<file path="src/rtl/lcd_pkg.sv">
// Shared definitions for the LCD controller slice: capture FSM states,
// default geometry and the controller's command codes.
package lcd_pkg;

   localparam int AW_DEF    = 6;
   localparam int DW_DEF    = 8;
   localparam int DEPTH_DEF = 64;
   localparam int CSW_DEF   = 16;

   typedef enum logic [2:0] {
      IDLE  = 3'd0,
      CAPT  = 3'd1,
      CHECK = 3'd2,
      DRAIN = 3'd3,
      DONE  = 3'd4
   } cap_state_t;

   typedef enum logic [2:0] {
      WRTBK = 3'd0,
      SH_UP = 3'd1,
      SH_DN = 3'd2,
      SH_LF = 3'd3,
      SH_RT = 3'd4,
      AVG   = 3'd5,
      MRR_X = 3'd6,
      MRR_Y = 3'd7
   } lcd_cmd_t;

endpackage

</file>
<file path="src/rtl/lcd_img_mem.sv">
// Frame buffer: one synchronous write port, one combinational read port.
// Contents are intentionally not reset.
module lcd_img_mem #(
   parameter int AW = 6,
   parameter int DW = 8
) (
   input  logic          clk,
   input  logic          we,
   input  logic [AW-1:0] waddr,
   input  logic [DW-1:0] wdata,
   input  logic [AW-1:0] raddr,
   output logic [DW-1:0] rdata
);

   logic [DW-1:0] mem [2**AW];

   always_ff @(posedge clk) begin
      if (we) mem[waddr] <= wdata;
   end

   assign rdata = mem[raddr];

endmodule

</file>
<file path="src/rtl/lcd_irb_capture.sv">
// Captures the controller's IRB write-back burst, checks coverage, then drains
// the frame in address order over valid/ready while summing a checksum.
//
// state | meaning
// IDLE  | after reset, waiting for the first write or done
// CAPT  | accepting writes, waiting for done
// CHECK | one cycle: latch integrity flags, arm the drain
// DRAIN | streaming beats 0..DEPTH-1
// DONE  | results held; a write starts the next frame
module lcd_irb_capture
   import lcd_pkg::*;
#(
   parameter int AW    = AW_DEF,
   parameter int DW    = DW_DEF,
   parameter int DEPTH = DEPTH_DEF,
   parameter int CSW   = CSW_DEF
) (
   input  logic           clk,
   input  logic           reset,
   input  logic           IRB_RW,
   input  logic [AW-1:0]  IRB_A,
   input  logic [DW-1:0]  IRB_D,
   input  logic           done,
   output logic           busy,
   output logic           rd_valid,
   input  logic           rd_ready,
   output logic [AW-1:0]  rd_addr,
   output logic [DW-1:0]  rd_data,
   output logic           frame_ok,
   output logic           dup_err,
   output logic           miss_err,
   output logic           late_err,
   output logic [CSW-1:0] checksum
);

   cap_state_t       state;
   logic [DEPTH-1:0] bitmap;
   logic             wr;
   logic             cap_open;
   logic             mem_we;
   logic             late_wr;
   logic             last_beat;
   logic [DW-1:0]    mem_rdata;

   assign wr        = ~IRB_RW;
   assign cap_open  = (state == IDLE) || (state == CAPT) || (state == DONE);
   assign mem_we    = wr & cap_open;
   assign late_wr   = wr & ((state == CHECK) || (state == DRAIN));
   assign last_beat = (rd_addr == AW'(DEPTH - 1));

   // Gate the read port so nothing from the unreset buffer leaks out idle.
   assign rd_data = rd_valid ? mem_rdata : '0;

   lcd_img_mem #(.AW(AW), .DW(DW)) u_mem (
      .clk   (clk),
      .we    (mem_we),
      .waddr (IRB_A),
      .wdata (IRB_D),
      .raddr (rd_addr),
      .rdata (mem_rdata)
   );

   always_ff @(posedge clk or negedge reset) begin
      if (!reset) begin
         state    <= IDLE;
         bitmap   <= '0;
         busy     <= 1'b0;
         rd_valid <= 1'b0;
         rd_addr  <= '0;
         frame_ok <= 1'b0;
         dup_err  <= 1'b0;
         miss_err <= 1'b0;
         late_err <= 1'b0;
         checksum <= '0;
      end else begin
         // A late write taints the frame even after its flags were latched.
         if (late_wr) begin
            late_err <= 1'b1;
            frame_ok <= 1'b0;
         end
         case (state)
            IDLE: begin
               if (wr) begin
                  bitmap[IRB_A] <= 1'b1;
                  busy          <= 1'b1;
                  state         <= CAPT;
               end else if (done) begin
                  busy  <= 1'b1;
                  state <= CHECK;
               end
            end
            CAPT: begin
               if (wr) begin
                  bitmap[IRB_A] <= 1'b1;
                  if (bitmap[IRB_A]) dup_err <= 1'b1;
               end
               if (done) state <= CHECK;
            end
            CHECK: begin
               miss_err <= ~&bitmap;
               frame_ok <= (&bitmap) & ~dup_err & ~late_err & ~late_wr;
               checksum <= '0;
               rd_addr  <= '0;
               rd_valid <= 1'b1;
               state    <= DRAIN;
            end
            DRAIN: begin
               if (rd_ready) begin
                  checksum <= checksum + {{(CSW-DW){1'b0}}, mem_rdata};
                  if (last_beat) begin
                     rd_valid <= 1'b0;
                     busy     <= 1'b0;
                     state    <= DONE;
                  end else begin
                     rd_addr <= rd_addr + 1'b1;
                  end
               end
            end
            DONE: begin
               if (wr) begin
                  bitmap   <= {{(DEPTH-1){1'b0}}, 1'b1} << IRB_A;
                  dup_err  <= 1'b0;
                  miss_err <= 1'b0;
                  late_err <= 1'b0;
                  frame_ok <= 1'b0;
                  checksum <= '0;
                  busy     <= 1'b1;
                  state    <= CAPT;
               end
            end
            default: state <= IDLE;
         endcase
      end
   end

endmodule
</file>
<file path="config.mk">
export PLATFORM = ihp-sg13g2
export DESIGN_NAME = lcd_irb_capture
export DESIGN_NICKNAME = d
export VERILOG_FILES = /design/src/rtl/lcd_pkg.sv /design/src/rtl/lcd_img_mem.sv /design/src/rtl/lcd_irb_capture.sv
export SDC_FILE = /design/constraint.sdc
export NUM_CORES = 1
export LEC_CHECK = 0
export BUFFER_PORTS_ARGS = -buffer_cell sg13g2_buf_2
export CAP_MARGIN = 20
export CORE_ASPECT_RATIO = 1.75
export CORE_UTILIZATION = 61
export CTS_BUF_LIST = sg13g2_buf_16
export CTS_CLUSTER_DIAMETER = 120
export DETAILED_ROUTE_END_ITERATION = 16
export PLACE_DENSITY_LB_ADDON = 0.25
export RECOVER_POWER = 25
export SETUP_SLACK_MARGIN = 0.05
export SYNTH_ARGS = -nofsm -noshare
export SYNTH_HDL_FRONTEND = slang
export SYNTH_HIERARCHICAL = 1
export SYNTH_SLANG_ARGS = --single-unit
</file>
<file path="constraint.sdc">
create_clock -name clk -period 4.5 [get_ports clk]
set_clock_uncertainty 0.05 [all_clocks]
set_input_delay 0.675 -clock clk [delete_from_list [all_inputs] [get_ports clk]]
set_output_delay 0.675 -clock clk [all_outputs]
set_load 0.01 [all_outputs]
</file>
Yosys cells after proc, flatten, opt, wreduce, memory -nomap -nowiden
Memories as Yosys holds them, arrays and structs flattened.
Index checks and enable logic that the tools add are counted.
{"block": "word_totals", "wordCells": 101, "ram_bits": 512, "out_inout_bits": 36, "regBits": 95, "memories": 1}
{"name": "u_mem.mem", "words": 64, "word_bits": 8, "read_ports": 1, "rd_ports_with_merged_regs": 0, "wr": 1, "line_no": "lcd_img_mem.sv:15", "source": "logic [DW-1:0] mem [2**AW];"}
{"block": "classes", "shift": 1, "n_lt_le_gt_ge": 2, "reduce_logical": 22, "add_sub_neg": 2, "muxes": 40, "n_eq_ne": 13, "n_bitwise": 10}
{"operator": "$mux 64", "count": 2}
{"operator": "$pmux 64 s2", "count": 1}
{"operator": "$or 64x64->64", "count": 1}
{"operator": "$reduce_and 64->1", "count": 1}
{"operator": "$shl 1x6->64 const A", "count": 1}
{"operator": "$pmux 16 s3", "count": 1}
{"operator": "$mux 16", "count": 2}
{"operator": "$mux 1", "count": 17}
{"operator": "$add 16x8->16", "count": 1}
{"operator": "$mux 3", "count": 5}
{"operator": "$pmux 3 s5", "count": 1}
{"operator": "$reduce_and 3->1", "count": 5}
{"operator": "$mux 6", "count": 2}
{"operator": "$ne 2x2->1 const B", "count": 6}
{"operator": "$pmux 6 s2", "count": 1}
{"operator": "$mux 8", "count": 1}
{"operator": "$pmux 1 s2", "count": 4}
{"operator": "$reduce_bool 2->1", "count": 4}
{"operator": "$lt 6x7->1 const B", "count": 1}
{"operator": "$add 6x1->6 const B", "count": 1}
{"operator": "$bmux 1 s6", "count": 1}
{"operator": "$demux 1 s6", "count": 1}
{"operator": "$eq 3x2->1 const B", "count": 2}
{"operator": "$eq 6x6->1 const B", "count": 1}
{"operator": "17 further kinds", "count": 27}

Longest topological paths before layout
{"block": "depth", "word_depth": 7, "ltp_mapped": 16}

By module
The synthesis kept the hierarchy.
{"module": "lcd_img_mem", "cells_each": 1595, "area_each_um2": 44695.6, "seq_area_each_um2": 25082.3, "instances": 1}
{"module": "lcd_irb_capture", "cells_each": 573, "area_each_um2": 9409.0, "seq_area_each_um2": 4653.9, "instances": 1}

Worst setup path before layout
OpenSTA, ideal clock, no wires.
{"block": "synth_path", "path_type": "register to register", "from": "register rd_addr[2]", "to": "register checksum[11]", "setup_ps": 130, "n_path_buf": 4, "path_slack_ps": 2173, "path_stages_with_launch": 16, "arrival_ps": 2147, "cell_sequence": "dfrbpq_1 > buf_16 > buf_16 > buf_16 > buf_16 > mux4_1 > a22oi_1 > a21o_1 > nand4_1 > a22oi_1 > or4_1 > and3_2 > a221oi_1 > o21ai_1 > or3_1 > a21oi_2"}
{"block": "synth_between", "elab_chain_cells": 4}
{"item": "start: declaration", "line_no": "lcd_irb_capture.sv:27", "source": "output logic [AW-1:0] rd_addr,"}
{"item": "start signal: assignment", "line_no": "lcd_irb_capture.sv:115", "source": "rd_addr <= rd_addr + 1'b1;"}
{"item": "$mem_v2 64x8"}
{"item": "named net mem_rdata[0]", "line_no": "lcd_irb_capture.sv:43", "source": "logic [DW-1:0] mem_rdata;"}
{"item": "$add 16x8->16", "line_no": "lcd_irb_capture.sv:109", "source": "checksum <= checksum + {{(CSW-DW){1'b0}}, mem_rdata};"}
{"item": "$mux 16", "line_no": "lcd_irb_capture.sv:108", "source": "if (rd_ready) begin"}
{"item": "$pmux 16 s3", "line_no": "lcd_irb_capture.sv:81", "source": "case (state)"}
{"item": "end signal: assignment", "line_no": "lcd_irb_capture.sv:109"}
{"item": "end: declaration", "line_no": "lcd_irb_capture.sv:33", "source": "output logic [CSW-1:0] checksum"}
The timed path passes the listed nets, and every way through them passes these cells. The select of a mux whose other input is x is not followed.
A chain may end at the register's enable or synchronous reset.

Worst setup path after layout
{"block": "layout_path", "from": "register rd_addr[2]", "to": "output port rd_data[5]"}
{"block": "layout_between", "elab_chain_cells": 2}
{"item": "$mem_v2 64x8"}
{"item": "named net mem_rdata[5]", "line_no": "lcd_irb_capture.sv:43"}
{"item": "$mux 8", "line_no": "lcd_irb_capture.sv:52", "source": "assign rd_data = rd_valid ? mem_rdata : '0;"}
{"item": "end: declaration", "line_no": "lcd_irb_capture.sv:28", "source": "output logic [DW-1:0] rd_data,"}
The timed path passes the listed nets, and every way through them passes these cells.

==> flow_summary_export.csv <==
group,metric,value,unit
placed_design,hpwl,78600,um
routing,viasPerCell,6.83,
timing,final-setup-viol-count,0,
critical_path,startpoint_type,"register",
timing,rsz0062_at_grt,"false",
power,p_leak,2.07,uW
timing,period_share,74.4,%
grt,first_global_vias,19400,
critical_path,cp.required,3.77,ns
timing,finalMaxSlewViolations,0,
clocking,cts-htree-levels,4,
floorplan,rows,103,
power,p_total,15500,uW
clocking,cts.path.max_buffers,3,
critical_path,crit_family,"buffers and inverters",
clocking,cts_sinks,607,
floorplan,start_util,61.9,%
logic_synthesis,synth_warnings,4,
timing,max_freq,298,MHz
logic_synthesis,synth_area_leaders,"dfrbpq_1 55%, mux2_1 19%, mux4_1 10%",
clocking,cts_setup_buffers,0,
critical_path,cp_max_fo,8,
floorplan,die_w,260,um
routing,wirelength,104000,um
grt,grt_pass1_wl,154000,um
floorplan,num_io_pins,55,
timing,tightest_slew,0.778,ns
logic_synthesis,synth_cell_type_count,39,
cells_and_area,nets,2815,
placed_design,place_congestion,0.498,
outcome,status,"complete, but fails checks",
logic_synthesis,synth_seq_cells,607,
grt,grt_max_degree,17,
critical_path,cp-end-kind,"output pin",
floorplan,taps,0,
critical_path,cp.arrival,2.63,ns
critical_path,r2r_slack,1.20,ns
timing,period_minus_slack,3.35,ns
power,p_per_area,255,nW/um2
clocking,cts-root-buf,"buf_16",
cells_and_area,area_growth,12.7,%
floorplan,coreArea,87500,um2
clocking,cts-resized-gates,0,
grt,track_usage,12.0,%
hold_path,worstHoldPathType,"register to register",
outcome,violations,"max-fanout violations",
clocking,cts_tree,"done",
logic_synthesis,seq_area_frac_synth,55.0,%
timing,drv_fanout,1,
routing,ant_nets,0,
critical_path,path_buf_inv,3,
timing,setup_tns,0,ns
placed_design,port_buffers,54,
power,max-vdd-ir-drop,3690,uV
logic_synthesis,synthFlopType,"dfrbpq_1",
routing,wl_metal2,60300,um
routing,wl_metal3,37400,um
critical_path,crit_slowest_cell,"buf_1",
routing,post-route-drc-count,0,
cells_and_area,mostFrequentLayoutCell,"dfrbpq_1",
timing,hold_viol,0,
logic_synthesis,synthCells,2168,
logic_synthesis,syn_area_per_cell,25.0,um2
cells_and_area,post-route-util,69.7,%
clocking,clkTransAtPathRegs,0.03,ns
logic_synthesis,syn_area,54100,um2
routing,first_pass_iters,5,
cells_and_area,antenna_cells,0,
cells_and_area,mostFrequentLayoutCells,"607 x dfrbpq_1, 561 x mux2_1, 512 x tiehi, 218 x buf_1, 145 x mux4_1",
grt,grt-ovfl-total,0,
cells_and_area,drive_above_1_share,5.07,%
timing,slew_headroom,69.0,%
critical_path,crit_chain,"buf_1, buf_1, mux4_1, and2_1, a21oi_1, a221oi_1, a21o_1, and2_1, buf_2",
logic_synthesis,synth_area_leader_cell,"dfrbpq_1",
routing,drtIter0Drc,1262,
critical_path,critical_path.max_stage_delay,0.39,ns
floorplan,fp.dieH,429,um
floorplan,die_area,112000,um2
clocking,cts_made_buffers,93,
critical_path,critPathKind,"register to output pin",
job,maxCapViolations,0,
grt,antenna_found_initial,0,
routing,wl_per_cell,37.1,um
clocking,holdBufCountCts,0,
routing,metal4_length,6100,um
logic_synthesis,post-synth-top-area-fraction,55.0,%
routing,num_vias,19100,
clocking,clock_latency,0.32,ns
cells by family after synthesis:
group	after synthesis	synth area share, %
buffers and inverters	243	5.91
xor gates and xnor gates	8	0.215
AOI/OAI and AO/OA	177	3.17
DFF	607	55.0
other	1	0.0134
and+or+nand+nor	426	6.71
muxes	706	29.0
sequential cells by signal (all words and copies together) (netlist names):
register,count
bitmap,64
busy,1
checksum,16
dup_err,1
frame_ok,1
late_err,1
miss_err,1
rd_addr,6
rd_valid,1
state,3
u_mem/mem,512
worst register-to-register path, delay by kind of cell (launching register included):
kind / cells / stage delay (ns)
AND/OR/NAND/NOR: 7 / 1.13
multiplexers: 2 / 0.36
flip-flops: 1 / 0.31
buffers and inverters: 3 / 0.66
AO/OA/AOI/OAI: 3 / 0.64
stage by stage:
stage	setup WS, ns	hold WS [ns]	std cells	cell area (um2)
2_1_floorplan	2.17	0.222	2679	57800
3_3_place_gp	1.28	0.229	2701	56600
3_5_place_dp	1.26	0.230	2701	56600
4_1_cts	1.09	0.242	2799	61000
5_1_grt	0.992	0.260	2799	61000
6_report	1.15	0.240	2799	61000
area by class of cell:
cell class / count / area [um2]
clock inverters: 1 / 5.44
flip-flops and latches: 607 / 29700
inverters: 16 / 90.7
fillers: 3659 / 26500
tie cells: 512 / 3720
repair buffers: 249 / 1860
clock buffers: 97 / 4400
multi-input cells: 1317 / 21200
routing by layer:
metal / vias to the layer above / GRT usage, % / share of wire (%)
Metal5: - / 0 / 0.048
Metal4: 10 / 0.780 / 5.9
Metal3: 730 / 15.1 / 36
Metal2: 9153 / 34.6 / 58
Metal1: 9215 / - / -
Yosys cell counts, types with 7 or more instances:
cell type and instances:
dfrbpq_1 607, mux2_1 561, mux4_1 145, nand2_1 118, nor2_1 114, o21ai_1 111
buf_1 87, buf_4 75, nand2b_1 35, buf_2 34, a21oi_1 29, nand4_1 25
nand3_1 24, nor2b_1 24, a22oi_1 20, and2_1 20, buf_16 16, nor4_1 16
buf_8 15, inv_1 14, nor3_1 13, a21o_1 11, nand3b_1 8, or2_1 7
report_power, final:
| group | internal [uW] | switching, uW |
|---|---|---|
| Sequential | 7810 | 192 |
| Combinational | 1620 | 1220 |
| Clock | 3130 | 1580 |
final timing paths:
kind                                        startpoint                       end  depth (start not counted)
worst max register to register  rd_addr[2]$_DFFE_PN0P_  checksum[11]$_DFFE_PN0P_                         15
worst max-delay path            rd_addr[2]$_DFFE_PN0P_                rd_data[5]                          9
max in group asynchronous                        reset    bitmap[46]$_DFFE_PN0P_                          5
worst min-delay path                frame_ok$_DFF_PN0_        frame_ok$_DFF_PN0_                          2
worst min register to register      frame_ok$_DFF_PN0_        frame_ok$_DFF_PN0_                          2
min in group asynchronous                        reset   checksum[6]$_DFFE_PN0P_                          1
(Power assumes the default switching activity.)
